===== src/rtl/coolgirl_cfg_pkg.sv =====
// Shared types and constants for the multicart menu-configuration controller.
// The shadow and live register sets use the same packed layout.
package coolgirl_cfg_pkg;

  localparam logic [2:0] OFF_BASE_HI  = 3'd0;
  localparam logic [2:0] OFF_BASE_LO  = 3'd1;
  localparam logic [2:0] OFF_PRG_MASK = 3'd2;
  localparam logic [2:0] OFF_CHR_MASK = 3'd3;
  localparam logic [2:0] OFF_MAPPER   = 3'd4;
  localparam logic [2:0] OFF_FLAGS    = 3'd5;
  localparam logic [2:0] OFF_RESERVED = 3'd6;
  localparam logic [2:0] OFF_CONTROL  = 3'd7;

  localparam logic [7:0] DEFAULT_COMMIT_KEY  = 8'hA5;
  localparam logic [7:0] DEFAULT_DISCARD_KEY = 8'h00;

  typedef enum logic [1:0] {
    ST_OPEN    = 2'd0,
    ST_PENDING = 2'd1,
    ST_LOCKED  = 2'd2
  } cfg_state_e;

  typedef struct packed {
    logic [12:0] cpuBase;
    logic [6:0]  prgMask;
    logic [4:0]  chrMask;
    logic [4:0]  mapper;
    logic        fourScreen;
    logic [1:0]  sramPage;
    logic        sramEnabled;
    logic        mapRomOn6000;
    logic        chrWriteEnabled;
    logic        prgWriteEnabled;
    logic        lockout;
  } cfg_t;

  // Merge one $500x data byte into a register set; bits a field does not use are dropped.
  function automatic cfg_t apply_write(input cfg_t cur, input logic [2:0] off, input logic [7:0] d);
    cfg_t n;
    n = cur;
    case (off)
      OFF_BASE_HI:  n.cpuBase[12:8] = d[4:0];
      OFF_BASE_LO:  n.cpuBase[7:0]  = d;
      OFF_PRG_MASK: n.prgMask       = d[6:0];
      OFF_CHR_MASK: n.chrMask       = d[4:0];
      OFF_MAPPER: begin
        n.mapper     = d[4:0];
        n.fourScreen = d[5];
      end
      OFF_FLAGS: begin
        n.sramPage        = d[1:0];
        n.sramEnabled     = d[2];
        n.mapRomOn6000    = d[3];
        n.chrWriteEnabled = d[4];
        n.prgWriteEnabled = d[5];
        n.lockout         = d[7];
      end
      default: ;
    endcase
    return n;
  endfunction

endpackage


===== src/rtl/coolgirl_cfg_commit_timer.sv =====
// Guard-delay down-counter for pending commits; expires on the cycle it would step 1 -> 0.
module coolgirl_cfg_commit_timer (
  input  logic       i_clk,
  input  logic       i_reset,
  input  logic       i_load,
  input  logic [3:0] i_load_value,
  input  logic       i_enable,
  output logic       o_expire
);

  logic [3:0] r_count;

  always_ff @(posedge i_clk) begin
    if (i_reset)
      r_count <= 4'd0;
    else if (i_load)
      r_count <= i_load_value;
    else if (i_enable && (r_count != 4'd0))
      r_count <= r_count - 4'd1;
  end

  // A load on the final cycle wins, so a re-key suppresses that cycle's expiry.
  assign o_expire = i_enable && !i_load && (r_count == 4'd1);

endmodule


===== src/rtl/coolgirl_config_ctrl.sv =====
// Decodes $5000-$5007 writes into a shadow set and applies it atomically to the
// live mapping outputs after a keyed commit and guard delay; supports one-way lockout.
module coolgirl_config_ctrl
  import coolgirl_cfg_pkg::*;
#(
  parameter logic [3:0] COMMIT_DELAY = 4'd4,
  parameter logic [7:0] COMMIT_KEY   = DEFAULT_COMMIT_KEY,
  parameter logic [7:0] DISCARD_KEY  = DEFAULT_DISCARD_KEY
) (
  input  logic        i_m2,
  input  logic        i_reset,
  input  logic [14:0] i_cpu_addr_in,
  input  logic [7:0]  i_cpu_data_in,
  input  logic        i_cpu_rw_in,
  input  logic        i_romsel,
  output logic [12:0] o_cpu_base,
  output logic [6:0]  o_prg_mask,
  output logic [4:0]  o_chr_mask,
  output logic [4:0]  o_mapper,
  output logic        o_four_screen,
  output logic [1:0]  o_sram_page,
  output logic        o_sram_enabled,
  output logic        o_map_rom_on_6000,
  output logic        o_chr_write_enabled,
  output logic        o_prg_write_enabled,
  output logic        o_lockout,
  output logic        o_commit_busy,
  output logic        o_commit_done
);

  cfg_state_e r_state, w_stateNext;
  cfg_t       r_shadow, w_shadowNext;
  cfg_t       r_live, w_liveNext;
  logic       r_commitDone, w_doneNext;
  logic       w_timerLoad, w_timerEnable, w_expire;
  logic [3:0] w_loadValue;
  logic       w_hit, w_commitKey, w_discardKey;
  logic [2:0] w_off;

  assign w_hit = !i_cpu_rw_in && i_romsel && (i_cpu_addr_in[14:12] == 3'b101) &&
                 (i_cpu_addr_in[11:3] == 9'd0);
  assign w_off        = i_cpu_addr_in[2:0];
  assign w_commitKey  = w_hit && (w_off == OFF_CONTROL) && (i_cpu_data_in == COMMIT_KEY);
  assign w_discardKey = w_hit && (w_off == OFF_CONTROL) && (i_cpu_data_in == DISCARD_KEY);

  coolgirl_cfg_commit_timer u_timer (
    .i_clk        (i_m2),
    .i_reset      (i_reset),
    .i_load       (w_timerLoad),
    .i_load_value (w_loadValue),
    .i_enable     (w_timerEnable),
    .o_expire     (w_expire)
  );

  always_comb begin
    w_stateNext   = r_state;
    w_shadowNext  = r_shadow;
    w_liveNext    = r_live;
    w_doneNext    = 1'b0;
    w_timerLoad   = 1'b0;
    w_timerEnable = 1'b0;
    w_loadValue   = COMMIT_DELAY;
    case (r_state)
      ST_OPEN: begin
        if (w_hit && (w_off != OFF_CONTROL))
          w_shadowNext = apply_write(r_shadow, w_off, i_cpu_data_in);
        if (w_commitKey) begin
          w_stateNext = ST_PENDING;
          w_timerLoad = 1'b1;
        end else if (w_discardKey) begin
          w_shadowNext = r_live;
        end
      end
      ST_PENDING: begin
        w_timerEnable = 1'b1;
        if (w_commitKey) begin
          w_timerLoad = 1'b1;
        end else if (w_discardKey) begin
          w_shadowNext = r_live;
          w_stateNext  = ST_OPEN;
          w_timerLoad  = 1'b1;
          w_loadValue  = 4'd0;
        end else if (w_expire) begin
          w_liveNext  = r_shadow;
          w_doneNext  = 1'b1;
          w_stateNext = r_shadow.lockout ? ST_LOCKED : ST_OPEN;
        end
      end
      ST_LOCKED: ;
      default: w_stateNext = ST_OPEN;
    endcase
  end

  always_ff @(posedge i_m2) begin
    if (i_reset) begin
      r_state      <= ST_OPEN;
      r_shadow     <= '0;
      r_live       <= '0;
      r_commitDone <= 1'b0;
    end else begin
      r_state      <= w_stateNext;
      r_shadow     <= w_shadowNext;
      r_live       <= w_liveNext;
      r_commitDone <= w_doneNext;
    end
  end

  assign o_cpu_base          = r_live.cpuBase;
  assign o_prg_mask          = r_live.prgMask;
  assign o_chr_mask          = r_live.chrMask;
  assign o_mapper            = r_live.mapper;
  assign o_four_screen       = r_live.fourScreen;
  assign o_sram_page         = r_live.sramPage;
  assign o_sram_enabled      = r_live.sramEnabled;
  assign o_map_rom_on_6000   = r_live.mapRomOn6000;
  assign o_chr_write_enabled = r_live.chrWriteEnabled;
  assign o_prg_write_enabled = r_live.prgWriteEnabled;
  assign o_lockout           = r_live.lockout;
  assign o_commit_busy       = (r_state == ST_PENDING);
  assign o_commit_done       = r_commitDone;

endmodule

===== config.mk =====
export PLATFORM = asap7
export DESIGN_NAME = coolgirl_config_ctrl
export DESIGN_NICKNAME = d
export VERILOG_FILES = /design/src/rtl/coolgirl_cfg_pkg.sv /design/src/rtl/coolgirl_cfg_commit_timer.sv /design/src/rtl/coolgirl_config_ctrl.sv
export SDC_FILE = /design/constraint.sdc
export NUM_CORES = 1
export LEC_CHECK = 0
export BUFFER_PORTS_ARGS = -buffer_cell BUFx2_ASAP7_75t_R
export CAP_MARGIN = 20
export CORE_ASPECT_RATIO = 0.6
export CORE_MARGIN = 1.5
export CORE_UTILIZATION = 39
export CORNER = BC
export DETAILED_ROUTE_END_ITERATION = 7
export GPL_TIMING_DRIVEN = 0
export SLEW_MARGIN = 5
export SYNTH_ARGS = -nofsm -noshare
export SYNTH_HDL_FRONTEND = slang
export SYNTH_SLANG_ARGS = --single-unit

===== constraint.sdc =====
# times in ps, capacitances in fF
create_clock -name i_m2 -period 308 [get_ports i_m2]
set_clock_uncertainty 5 [all_clocks]
set_input_delay 30.8 -clock i_m2 [delete_from_list [all_inputs] [get_ports i_m2]]
set_output_delay 30.8 -clock i_m2 [all_outputs]
set_load 0.5 [all_outputs]

### Yosys cells after proc, flatten, opt, wreduce, memory -nomap -nowiden

Cells that the tools add are included.

| word-level totals | value |
|---|---|
| output and inout port bits | 40 |
| latch bits | 0 |
| memory bits (read-only) | 0 |
| bits in writable memories | 0 |
| memories kept | 0 |
| flip-flop bits (word level) | 83 |

| operators by class | value |
|---|---|
| reduce and logical (&&, ||, !) cells | 23 |
| $lt $le $gt $ge | 0 |
| mux-type cells | 29 |
| divide/modulo/power cells | 0 |
| equality and inequality tests | 16 |
| shift-type cells | 0 |
| add/sub/neg operators | 1 |
| bitwise operators | 4 |
| multipliers | 0 |

Operators with widths:

| operator | number |
|---|---|
| two-way mux 38 bit | 5 |
| one-hot mux 38 bit (2 select lines) | 1 |
| two-way mux 7 bit | 2 |
| equality test 3 bit (second input constant) | 4 |
| logical AND 1 bit | 10 |
| two-way mux 2 bit | 5 |
| two-way mux 5 bit | 2 |
| logical NOT 9 bit | 1 |
| two-way mux 3 bit | 3 |
| equality test 8 bit (second input constant) | 1 |
| logical NOT 8 bit | 1 |
| two-way mux 4 bit | 2 |
| two-way mux 8 bit | 1 |
| AND reduction 4 bit | 2 |
| equality test 3 x 2 -> 1 bit (second input constant) | 2 |
| two-way mux 6 bit | 1 |
| one-hot mux 2 bit (3 select lines) | 1 |
| two-way mux 1 bit | 5 |
| equality test 4 x 1 -> 1 bit (second input constant) | 1 |
| inequality test 2 bit (second input constant) | 2 |
| NOT 1 bit | 4 |
| nonzero test 2 bit | 2 |
| nonzero test 4 bit | 1 |
| OR reduction 4 bit | 1 |
| 12 further kinds | 13 |

### Longest topological paths before layout

Gate-level depths: netlist (run 1).

| depth | value |
|---|---|
| word-level depth | 16 |
| depth in mapped cells | 8 |
| depth with buffers taken out | 6 |

### Cells and area by module

Synthesis (run 1) repeated with hierarchy kept, for this count alone.

| unflattened totals | value |
|---|---|
| cell total of the unflattened synthesis | 417 |
| area total of the unflattened synthesis | 59.968 µm² |

By module, submodules not included:

| module | sequential area each (µm²) | cells each | area each (µm²) | instances |
|---|---|---|---|---|
| coolgirl_config_ctrl | 23.036 | 386 | 56.279 | 1 |
| coolgirl_cfg_commit_timer | 1.166 | 31 | 3.689 | 1 |

### Least setup slack after synthesis (run 1)

Ideal clock, no wire load.

| path | value |
|---|---|
| path type | input to register |
| from | in i_cpu_addr_in[7] |
| to | reg r_live (netlist bit o_cpu_base[10]) |
| library setup time | 15.2 ps |
| data required time | 287.8 ps |
| buffers on the path | 3 |
| data arrival time | 218.2 ps |
| path slack | 69.6 ps |
| stages | 8 |
| path through | OR4x1 OR4x1 BUFx3 OR4x1 NAND2x1 BUFx3 BUFx4f OA211x2 |

| between the ends | value |
|---|---|
| cells in the longest elaborated chain, start to end | 11 |
| elaborated cells between the ends (all ways) | 15 |
| classes of those cells | mux (4); bitwise (2); reduce/logical (9) |

RTL lines:

| item | RTL line | RTL |
|---|---|---|
| start, declared | coolgirl_config_ctrl.sv:12 | `input logic [14:0] i_cpu_addr_in,` |
| logical NOT 9 bit * | coolgirl_config_ctrl.sv:41 | `(i_cpu_addr_in[11:3] == 9'd0);` |
| logical AND 1 bit * | coolgirl_config_ctrl.sv:40 | `assign w_hit = !i_cpu_rw_in && i_romsel && (i_cpu_addr_in[14:12] == 3'b101) &&` |
| logical AND 1 bit * | coolgirl_config_ctrl.sv:43, coolgirl_config_ctrl.sv:44 |  |
| logical AND 1 bit | coolgirl_config_ctrl.sv:44 | `assign w_discardKey = w_hit && (w_off == OFF_CONTROL) && (i_cpu_data_in == DISCARD_KEY);` |
| two-way mux 1 bit | coolgirl_config_ctrl.sv:78 | `end else if (w_discardKey) begin` |
| two-way mux 1 bit | coolgirl_config_ctrl.sv:76 | `if (w_commitKey) begin` |
| one-hot mux 1 bit (2 select lines) | coolgirl_config_ctrl.sv:63 | `case (r_state)` |
| logical NOT 1 bit | coolgirl_cfg_commit_timer.sv:23 | `assign o_expire = i_enable && !i_load && (r_count == 4'd1);` |
| logical AND 1 bit (2 in series) | coolgirl_cfg_commit_timer.sv:23 |  |
| AND reduction 4 bit (no line) * | -- |  |
| end signal, assigned | coolgirl_config_ctrl.sv:103 | `r_live <= w_liveNext;` |
| end, declared | coolgirl_config_ctrl.sv:33 | `cfg_t r_live, w_liveNext;` |

Mark *: on every way between the ends. The rest lies on a longest branch, timed or not.
A chain may end at the register's enable or synchronous reset.

### Worst setup path after layout (run 1)

| path | value |
|---|---|
| from | reg r_state[0] |
| to | out o_commit_busy |

| between the ends | value |
|---|---|
| cells in the longest elaborated chain, start to end | 1 |

RTL lines:

| item | RTL line | RTL |
|---|---|---|
| start, declared | coolgirl_config_ctrl.sv:31 | `cfg_state_e r_state, w_stateNext;` |
| start signal, assigned | coolgirl_config_ctrl.sv:101 | `r_state <= w_stateNext;` |
| equality test 2 x 1 -> 1 bit | coolgirl_config_ctrl.sv:119 | `assign o_commit_busy = (r_state == ST_PENDING);` |
| end, declared | coolgirl_config_ctrl.sv:27 | `output logic o_commit_busy,` |

No other way between the ends.

==> results of run 1 <==
-- through the flow --
stage	utilization [%]	cell area, sq um	hold WS (ps)
2_1_floorplan	-	77.5	30.7
3_3_place_gp	44.1	84.3	33.2
3_5_place_dp	44.1	84.3	33.8
4_1_cts	45.1	86.1	2.77
5_1_grt	45.1	86.1	3.46
6_report	45.1	86.1	3.98
-- path summary, 6_finish.rpt --
kind,slack [ps],to,startpoint
worst max-delay path,34,o_commit_busy,r_state[0]$_SDFFE_PP0P_
worst min-delay path,4,r_shadow[16]$_SDFFE_PP0P_,i_cpu_data_in[3]
worst max register to register,55,o_sram_page[1]$_SDFFE_PP0P_,r_state[0]$_SDFFE_PP0P_
worst min register to register,34,u_timer.r_count[3]$_SDFFE_PP0P_,u_timer.r_count[3]$_SDFFE_PP0P_
-- layout make-up --
cell class | count | area [sq um] | share of cell area, %
plain buffers | 62 | 4.96 | 5.76
well taps | 78 | 2.27 | 2.64
clock buffers | 12 | 1.46 | 1.69
inverters | 94 | 4.11 | 4.78
flip-flops and latches | 83 | 24.2 | 28.1
multi-input cells | 363 | 44.2 | 51.4
clock inverters | 3 | 0.248 | 0.288
repair buffers | 63 | 4.59 | 5.34
-- Yosys cell counts (2+ instances only) --
library cell,n
AND3x1,3
OR5x1,8
BUFx3,4
OA21x2,18
OR4x1,21
AND5x1,19
INVx1,94
BUFx4f,2
AO31x2,11
OR3x1,15
AOI21x1,40
BUFx2,53
NOR3x1,4
OR2x2,5
NOR2x1,19
XNOR2x2,2
OAI21x1,9
AO21x1,59
AND4x1,12
NAND2x1,16
OA211x2,47
AND2x2,7
AO211x2,2
DFFHQNx1,83
OA31x2,43
-- report_power, final --
part	internal (W)	switching, W
logic	0.0000158	0.0000332
clock network	0.000124	0.000150
registers	0.000403	0.00000000240
-- layer usage --
metal  part of all wire, %  vias to the layer above  track usage [%]  wire (um)
M5                     3.0                        0             2.00         65
M2                      43                     3372             22.6        951
M4                      13                       74             3.46        275
M1                       -                     2311                -          -
M6                       0                        0                0          0
M7                       0                        -                0          0
M3                      41                      489             14.9        900
-- registers in the layout (all words and copies together) (netlist names) --
register,cells
r_shadow,38
o_cpu_base,13
o_prg_mask,7
o_chr_mask,5
o_mapper,5
u_timer.r_count,4
o_sram_page,2
r_state,2
o_chr_write_enabled,1
o_commit_done,1
o_four_screen,1
o_lockout,1
o_map_rom_on_6000,1
o_prg_write_enabled,1
o_sram_enabled,1
-- worst max-delay path: stages (launching register included) --
cell and delay, ps:
DFFHQNx1 49, INVx1 29, NAND2x1 20, INVx1 14
BUFx2 27, BUFx2 29, BUFx2 19
-- kinds of logic after synthesis --
kind of cell / count (synthesis)
AOI/OAI and AO/OA: 232
xor gates and xnor gates: 2
buffers and inverters: 156
DFF: 83
and+or+nand+nor: 129
-- placed cells by master (no fill, tap or decap) --
| cell | n |
|---|---|
| AND4x1 | 12 |
| AO211x2 | 2 |
| AO32x1 | 1 |
| AND5x1 | 19 |
| INVx3 | 2 |
| BUFx4 | 10 |
| AND2x2 | 7 |
| BUFx12 | 2 |
| INVx5 | 1 |
| XNOR2x2 | 2 |
| OR2x2 | 5 |
| NOR2x1 | 19 |
| BUFx4f | 2 |
| AO31x2 | 11 |
| OAI21x1 | 9 |
| OA222x2 | 1 |
| OR3x1 | 15 |
| BUFx6f | 1 |
| AO221x1 | 1 |
| OA211x2 | 47 |
| OR4x1 | 21 |
| BUFx12f | 1 |
| BUFx2 | 117 |
| AND3x1 | 3 |
| DFFHQNx1 | 83 |
| NOR3x1 | 4 |
| NAND2x1 | 16 |
| AOI21x1 | 40 |
| INVx1 | 94 |
| OA31x2 | 43 |
| OR5x1 | 8 |
| OA21x2 | 18 |
| AO21x1 | 59 |
| BUFx3 | 4 |
==> impl_results.md, run 1 <==
* Setup TNS at 0 ps
* Min Clock Period, post-route at 274 ps
* Area grow syn2layout at 11.1%
* Final setup vio count at 0
* DRT Pass-1 Iters at 4
* Post-synth cell types at 31
* Initial core utilization at 40.6%
* DIE AREA at 295 sq um
* Worst-Skew Late Latency at between 40 and 50 ps
* Dpl cells at approximately 740
* Post-CTS setup buffer count at 0
* Worst Path Class, Setup: reg -> out
* Worst min-delay path category: in -> reg
* RSZ-0062 raised after global routing: no
* Syn_area_per_cell at ~0.13 sq um
* Sink Count at 83
* Port bufs at just over 60
* CP endpoint kind: primary output
* First-pass GRT wire length at roughly 3.2 mm
* Number of max-cap violations at 0
* Post-cts gate resize count at 0
* XOR/XNOR Fraction of Synth Area at less than 1%
* Peak supply drop at about 2600 uV
* Yosys Warn Count at 1
* PD cells at ~8400 nW/um^2
* GRT Residual Overflow at 0
* Crit path DAT at 238 ps
* Relative slew slack at 79.0%
* Layout cell share with drive strength beyond 1 at about 41%
* Post-synthesis adder-cell area fraction at 0%
* Main combinational cell family by area after synthesis: compound AO/OA/AOI/OAI gates
* Final Power at between 0.0007 and 0.0008 W
* Leak at 58.7 nW
* Fin. max-slew vios at 0
* Vias in the first global route at 5591
* H-tree depth at 3
* Status: finished clean
* FMAX at 3.65 GHz
* Least-Margin Pin Slew at approximately 67 ps
* Residual DRC at 0
* Post-Syn Instances at roughly 600
* DP HPWL at around 1.6 mm
* Seq cells post-synth at just over 80
* Synthesized Nets at roughly 630
* Main synth FF type: DFFHQNx1
* Die width at between 20 and 25 um
* CP Max Fanout at 10
* Worst Path Required at roughly 270 ps
* Setup WS pre-CTS at ~37 ps
* GRT Util Overall at 8.76%
* Startpoint Class: flop
* Die height at about 14 um
* Largest net degree at the start of global routing at 14
* IO Count at 67
* Total core area at around 190 sq um
* Wire length per cell at 2.89 um
* Post-Layout Cell Count at 758
* Final period util at 89.0%
* DRT Wirelength at between 2 and 2.5 mm
* CTS clk-pin slew, worst paths at ~21 ps
* Hold Path Stages at 3
* Num CTS Buffers at 9
* N_diodes at 0
* Simple-gate portion of the synthesized area at ~17%
* Post-route ant nets at 0
* Cell Area, Synth at 77.5 sq um
* Row count at 39
* Post-synth ARST share at 0%
* Yosys top cell area share at 31.2%
* Iter 0 DRT Violations at 159
* Setup ws final at 33.8 ps
* Final net count at roughly 700
* CTS tree: done
* Clk buf depth at 2
* Worst reg2reg path depth at 8
* Seq/Total Area, Yosys at between 30% and 40%
* Ranking of synthesized cells by area: DFFHQNx1, OA31x2, OA211x2, AO21x1, AOI21x1
* Via count at 6246
* Gpl congestion at between 0.6 and 0.7
* Filler cell count at 999
* Post-synthesis compound-gate area fraction at about two fifths
* Post-cts hold buffer count at 1
* Post-synth top area cell: DFFHQNx1
* Final hold vios at 0
* Clk root buf: BUFx4
* Via density at 8.24
No activity file was read; power rests on OpenSTA's default activity.
==> run 2, diff against run 1 <==
SYNTH_HIERARCHICAL = 1   (was default)
SYNTH_MINIMUM_KEEP_SIZE = 0   (was default)
clock period = 230 ps   (was 308 ps; I/O delays follow)
==> run 2 against run 1 <==
Compared with the run above: power up 38%; synthesized cell count down 31%; critical path type is now reg -> reg; first-iteration DRC count down 22%; flip-flop and latch count stayed put; global-route usage fell by 0.63 points; area after synthesis decreased by 23%; routed wire length fell by 26%; cell count fell by 22%; via count shrank 25%; register-to-register slack worse by 64 ps; the run now ends with negative setup slack unresolved.
==> impl_results.md, run 2 <==
* Commonest non-fill, non-tap cell in the layout: DFFHQNx1
* Crit Reg-Reg Startpoint: r_state[1]$_SDFFE_PP0P_
* Via density at 7.92 (-3.8%)
* Yosys Warn Count at 33 (+32)
* DP HPWL at 1.16 mm (-28%)
* Seq cells post-synth at 83 (unchanged)
* Worst min-delay path category: in -> reg
* Die height at 12.6 um (-9.4%)
* CP startpoint: r_state[1]$_SDFFE_PP0P_
* Setup ws final at -9.14 ps (-42.9 ps)
* Commonest cells after routing, fill and taps aside: DFFHQNx1, BUFx2, INVx1, OA211x2, NAND2x1
* Leak at 51.2 nW (-13%)
* Residual DRC at 0 (unchanged)
* Final setup vio count at 38 (+38)
* Post-synth ARST share at 0% (unchanged)
* M2 Routed Length at 746 um (-22%)
* Post-synth cell types at 39 (+26%)
* FMAX at ~4.2 GHz
* Syn_area_per_cell at 0.144 sq um (+12%)
* Least-Margin Pin Slew at 54.1 ps (-13.0 ps)
* Count leader, synth: DFFHQNx1
* M3 WL post-DR at 645 um (-28%)
* Cell Area, Synth at 60.0 sq um (-23%)
* Sink Count at 83 (unchanged)
* Max FFs per register at 38 (unchanged)
* Worst hold slack at 4.78 ps (+0.806 ps)
* Post-synth top area cell: DFFHQNx1
* Final period util at 104%
* Simple-gate portion of the synthesized area at 18.1% (+1.5 points)
* Yosys top cell area share at 40.4% (+9.1 points)
* Port bufs at 65 (+4.8%)
* Clk buf depth at 2 (unchanged)
* CTS clk-pin slew, worst paths at 18 ps (-3 ps)
* RSZ-0062 raised after global routing: yes
* GRT Residual Overflow at 0 (unchanged)
* Status: finished with violations
* Post-Syn Instances at 417 (-31%)
* Worst reg2reg path depth at 12 (+4)
* CP Max Fanout at 5 (-5)
* Area after DPL at 67.2 sq um (-20%)
* Startpoint Class: flop
* Largest Register: r_shadow
* Main synth FF type: DFFHQNx1
* Final Cell Area at 72.8 sq um (-15%)
* Post-layout util at 48.2% (+3.1 points)
* Final hold vios at 0 (unchanged)
* Relative slew slack at 83.1% (+4.1 points)
* Gpl congestion at 0.563 (-6.9%)
* Post-route ant nets at 0 (unchanged)
* Post-synthesis adder-cell area fraction at 0% (unchanged)
* Top layer in use: M5
* Main combinational cell family by area after synthesis: compound AO/OA/AOI/OAI gates
* Die width at 19.0 um (-10%)
* Number of max-cap violations at 0 (unchanged)
* Vias in the first global route at 4276 (-24%)
* Failing checks: negative setup slack
* Area grow syn2layout at 21.3%
* N_diodes at 0 (unchanged)
* IO Count at 67 (unchanged)
* Dpl cells at 554 (-25%)
* CP endpoint kind: flop
* GRT Util Overall at 8.13% (-0.63 points)
* PD cells at 13800 nW/um^2 (+64%)
* Final net count at 547 (-22%)
* Ranking of synthesized cells by area: DFFHQNx1, AOI221x1, OA211x2, NAND2x1, AO32x1
* Initial core utilization at 39.7% (-0.87 points)
* Seq/Total Area, Yosys at 40.4% (+9.1 points)
* DRT Pass-1 Iters at 3 (-1)
* Layout cell share with drive strength beyond 1 at 42.3% (+1.7 points)
* Iter 0 DRT Violations at 124 (-22%)
* Post-synthesis compound-gate area fraction at 31.2% (-8.9 points)
* Crit path DAT at 275 ps (+37 ps)
* Total core area at 151 sq um (-21%)
* DRT Wirelength at 1.63 mm (-26%)
* XOR/XNOR Fraction of Synth Area at 0% (-0.41 points)
* CTS tree: done
* Via count at 4699 (-25%)
* Clk root buf: BUFx4
* Synth cell count leaders: DFFHQNx1, INVx1, NAND2x1, OA211x2, AOI221x1
* Row count at 35 (-10%)
* Reg2reg setup slack at -9 ps (-64 ps)
* H-tree depth at 3 (unchanged)
* Peak supply drop at 3970 uV (+51%)
* Worst Path Required at 266 ps (-6 ps)
* Min Clock Period, post-route at approximately 240 ps
* Worst-Skew Late Latency at 50 ps (about the same)
* Fin. max-slew vios at 0 (unchanged)
* Post-Layout Cell Count at 593 (-22%)
* Num CTS Buffers at 9 (unchanged)
* DIE AREA at 240 sq um (-19%)
* Routed M4 length at 189 um (-31%)
* First-pass GRT wire length at 2.44 mm (-25%)
* Reg-to-reg endpoint: o_prg_mask[6]$_SDFFE_PP0P_
* Worst setup path endpoint: o_prg_mask[6]$_SDFFE_PP0P_
* Filler cell count at 733 (-27%)
* Largest net degree at the start of global routing at 14 (unchanged)
* Worst Path Class, Setup: reg -> reg
* Wire length per cell at 2.75 um (-5.2%)
-- run 2: changes by cell type after synthesis, moves of 30 or more --
| cell | previous run | this run |
|---|---|---|
| NAND2x1 | 16 | 47 |
| OA31x2 | 43 | 0 |
| AO21x1 | 59 | 5 |
| BUFx2 | 53 | 16 |
| INVx1 | 94 | 57 |
| AO32x1 | 1 | 31 |
| AOI221x1 | 0 | 35 |
| AOI21x1 | 40 | 2 |
-- run 2: metrics by stage --
| stage | TNS [ps] | worst slack [ps] | total power [W] |
|---|---|---|---|
| 4_1_cts | -196 | -6.96 | 0.00101 |
| 3_5_place_dp | -3703 | -95.3 | 0.000614 |
| 2_1_floorplan | -2274 | -59.5 | 0.000593 |
| 5_1_grt | -487 | -14.9 | 0.00102 |
| 3_3_place_gp | -3639 | -94.9 | 0.000614 |
| 6_report | -268 | -9.14 | 0.00100 |
-- run 2: worst min-delay path by stage --
stage                     start  cells after the start                              end  slack, ps
2_1_floorplan           i_reset                      1  u_timer/r_count[0]$_SDFFE_PP0P_         14
3_3_place_gp            i_reset                      2  u_timer/r_count[0]$_SDFFE_PP0P_         36
3_5_place_dp            i_reset                      2  u_timer/r_count[0]$_SDFFE_PP0P_         35
4_1_cts        i_cpu_data_in[4]                      4        r_shadow[17]$_SDFFE_PP0P_          3
5_1_grt        i_cpu_data_in[4]                      4        r_shadow[17]$_SDFFE_PP0P_          3
6_report       i_cpu_data_in[4]                      4        r_shadow[17]$_SDFFE_PP0P_          5
-- run 2: area by class of cell --
class,count,area (sq um),area share [%]
Clock buffer,12,1.82,2.51
Buffer,27,3.30,4.53
Inverter,60,2.74,3.77
Timing Repair Buffer,94,8.05,11.1
Tie cell,3,0.131,0.180
Multi-Input combinational cell,242,30.3,41.6
Tap cell,70,2.04,2.81
Sequential cell,83,24.2,33.3
Clock inverter,2,0.175,0.240
-- run 2: critical path, stage by stage, from the launching register on --
cell,delay [ps]
DFFHQNx1,41
BUFx6f,17
BUFx12f,12
AND4x2,24
AO21x2,16
INVx3,6
AND3x4,19
NAND2x2,9
AOI21x1,12
BUFx3,21
BUFx6f,17
NAND2x1,7
OA211x2,20
-- run 2: repair_timing --
item                                    CTS  global route
hold buffers                              2             0
endpoints found under the hold margin     2             0
cloned                                    7             0
setup buffers                            18             2
gates resized for setup                  37             8
endpoints found under the setup margin   41            39
pin swaps                                25             1
-- run 2: cell families after synthesis --
group | count (synthesis)
AND/OR/NAND/NOR | 108
other | 1
flip-flops | 83
buffers and inverters | 91
AO/OA/AOI/OAI | 134
-- run 2: power breakdown --
group / total (W) / internal (W) / switching [W] / leakage, nW
logic: 0.0000545 / 0.0000194 / 0.0000351 / 35.8
clock network: 0.000409 / 0.000215 / 0.000194 / 1.73
registers: 0.000540 / 0.000540 / 0.00000000360 / 13.7
-- run 2: layer usage --
layer | track usage (%) | up-vias
M1 | - | 1739
M2 | 21.6 | 2597
M3 | 13.1 | 322
M4 | 3.51 | 41
M5 | 1.95 | 0
M6 | 0 | 0
M7 | 0 | -
==> run 3, diff against run 2 <==
--- a/constraint.sdc
+++ b/constraint.sdc
@@ -5,2 +5,2 @@
 set_output_delay 23 -clock i_m2 [all_outputs]
-set_load 0.5 [all_outputs]
+set_load 2 [all_outputs]
==> run 3 against run 2 <==
Compared with the run above: the flow still finishes with violations (negative setup slack); power fell by 2.5%; sequential share of layout area rose by 0.42 points; count of clock-buffer cells in the layout grew 1; routed wire length is 4.0% lower; design area decreased by 1.2%; register-to-register slack worse by 8 ps; largest power group unchanged; worst setup slack lost 8.2 ps; combinational power fell by 2%; largest cell class unchanged.
==> impl_results.md, run 3 (synthesis gave the netlist of run 2 again) <==
* Residual DRC at 0 (unchanged)
* H-tree depth at 3 (unchanged)
* Area after DPL at 67.2 sq um (unchanged)
* Post-Layout Cell Count at 590 (-0.51%)
* CP endpoint kind: flop
* Grt peak-use layer: M2
* Die width at 19.0 um (unchanged)
* Status: finished with violations
* Via density at 7.89 (-0.45%)
* M4 Track Usage GR at 3.48% (-0.032 points)
* Total core area at 151 sq um (unchanged)
* DRT Wirelength at 1.56 mm (-4.0%)
* Failing checks: negative setup slack
* Worst Path Required at 265 ps (about the same)
* Crit path DAT at 283 ps (+7 ps)
* Worst-Skew Late Latency at 50 ps (about the same)
* Final setup vio count at 39 (+2.6%)
* PD cells at 13600 nW/um^2 (-1.3%)
* DRT Pass-1 Iters at 4 (+1)
* Number of max-cap violations at 0 (unchanged)
* Final hold vios at 0 (unchanged)
* Least-Margin Pin Slew at 55.8 ps (+1.77 ps)
* Setup TNS at -517 ps (-249 ps)
* Setup ws final at -17.3 ps (-8.18 ps)
* Clk root buf: BUFx4
* DIE AREA at 240 sq um (unchanged)
* Peak supply drop at 3890 uV (-2.1%)
* Initial core utilization at 39.7% (unchanged)
* Grt M3 use at 12.6% (-0.53 points)
* Max FFs per register at 38 (unchanged)
* Layout cell share with drive strength beyond 1 at 40.6% (-1.7 points)
* Hold Path Stages at 4 (unchanged)
* Dpl cells at 554 (unchanged)
* Largest Register: r_shadow
* Num CTS Buffers at 9 (unchanged)
* Largest net degree at the start of global routing at 14 (unchanged)
* GRT Residual Overflow at 0 (unchanged)
* Worst min-delay path category: in -> reg
* Leak at 49.9 nW (-2.6%)
* Clk buf depth at 2 (unchanged)
* GRT Util Overall at 7.70% (-0.42 points)
* Fin. max-slew vios at 0 (unchanged)
* Filler cell count at 719 (-1.9%)
* CTS tree: done
* CP Max Fanout at 10 (+5)
* Post-route ant nets at 0 (unchanged)
* Worst Path Class, Setup: reg -> reg
* Vias in the first global route at 4187 (-2.1%)
* First-pass GRT wire length at 2.33 mm (-4.3%)
* Iter 0 DRT Violations at 115 (-7.3%)
* Die height at 12.6 um (unchanged)
* Sink Count at 83 (unchanged)
* Via count at 4654 (-0.96%)
* Final net count at 543 (-0.73%)
* Row count at 35 (unchanged)
* Commonest non-fill, non-tap cell in the layout: DFFHQNx1
* Gpl congestion at 0.561 (-0.36%)
* Port bufs at 65 (unchanged)
* Min Clock Period, post-route at 247 ps (+8.18 ps)
* Commonest cells after routing, fill and taps aside: DFFHQNx1, BUFx2, INVx1, NAND2x1, OA211x2
* Area grow syn2layout at 19.8%
* Wire length per cell at 2.65 um (-3.5%)
* M2 Use GR at 20.0% (-1.6 points)
* CTS clk-pin slew, worst paths at 19 ps (about the same)
* RSZ-0062 raised after global routing: yes
* Worst reg2reg path depth at 12 (unchanged)
* Final Cell Area at 71.9 sq um (-1.2%)
* FMAX at 4.04 GHz (-3.3%)
* IO Count at 67 (unchanged)
* DP HPWL at 1.16 mm (-0.30%)
* N_diodes at 0 (unchanged)
* Startpoint Class: flop
* Final period util at 108% (+3.6 points)
* Relative slew slack at 82.6% (-0.55 points)
run 3: through the flow:
stage / utilization, % / power (W) / hold WS [ps] / setup WS (ps)
after floorplan: - / 0.000593 / 13.9 / -59.7
after global routing: 47.6 / 0.000997 / 5.11 / -25.2
after CTS: 47.1 / 0.000980 / 3.46 / -12.1
after detailed placement: 44.5 / 0.000614 / 35.7 / -96.1
final: 47.6 / 0.000979 / 4.59 / -17.3
after global placement: 44.5 / 0.000614 / 35.6 / -94.2
run 3: worst max-delay path: stages (launching register included):
cell and delay [ps]:
DFFHQNx1 40, BUFx6f 17, BUFx6f 14, NAND2x2 11, INVx4 8, AO21x2 21
INVx3 6, AND3x4 21, NAND2x2 7, AOI21x1 20, BUFx12 27, BUFx12f 16
OA211x2 19
run 3: routing by layer:
metal,vias to the layer above,wire (um)
M1,1733,-
M2,2547,705
M3,329,627
M4,45,180
M5,0,50
M6,0,0
M7,-,0
run 3: final timing paths:
kind | startpoint | to | slack [ps]
worst max-delay path | r_state[1]$_SDFFE_PP0P_ | o_cpu_base[5]$_SDFFE_PP0P_ | -17
worst max register to register | r_state[1]$_SDFFE_PP0P_ | o_cpu_base[5]$_SDFFE_PP0P_ | -17
worst min register to register | r_shadow[33]$_SDFFE_PP0P_ | r_shadow[33]$_SDFFE_PP0P_ | 39
worst min-delay path | i_cpu_data_in[4] | r_shadow[17]$_SDFFE_PP0P_ | 5
run 3: area by class of cell:
class | instances | area (sq um) | area share, %
buffer | 28 | 3.56 | 4.95
multi-input combinational | 242 | 29.9 | 41.6
inverter | 60 | 2.73 | 3.79
tie | 3 | 0.131 | 0.183
sequential | 83 | 24.2 | 33.7
clock buffer | 13 | 1.71 | 2.37
timing repair buffer | 89 | 7.42 | 10.3
tap | 70 | 2.04 | 2.84
clock inverter | 2 | 0.175 | 0.244
run 3: where the power goes:
group          internal [W]  switching (W)
clock network      0.000188       0.000197
registers          0.000540  0.00000000325
logic             0.0000191      0.0000344
total              0.000747       0.000231
run 3: repair_timing:
item,CTS,global route
cloned,2,2
setup endpoints to repair,41,39
endpoints found under the hold margin,2,0
pin swaps,6,1
setup buffers,15,3
resized for setup,19,7
hold buffers,2,0
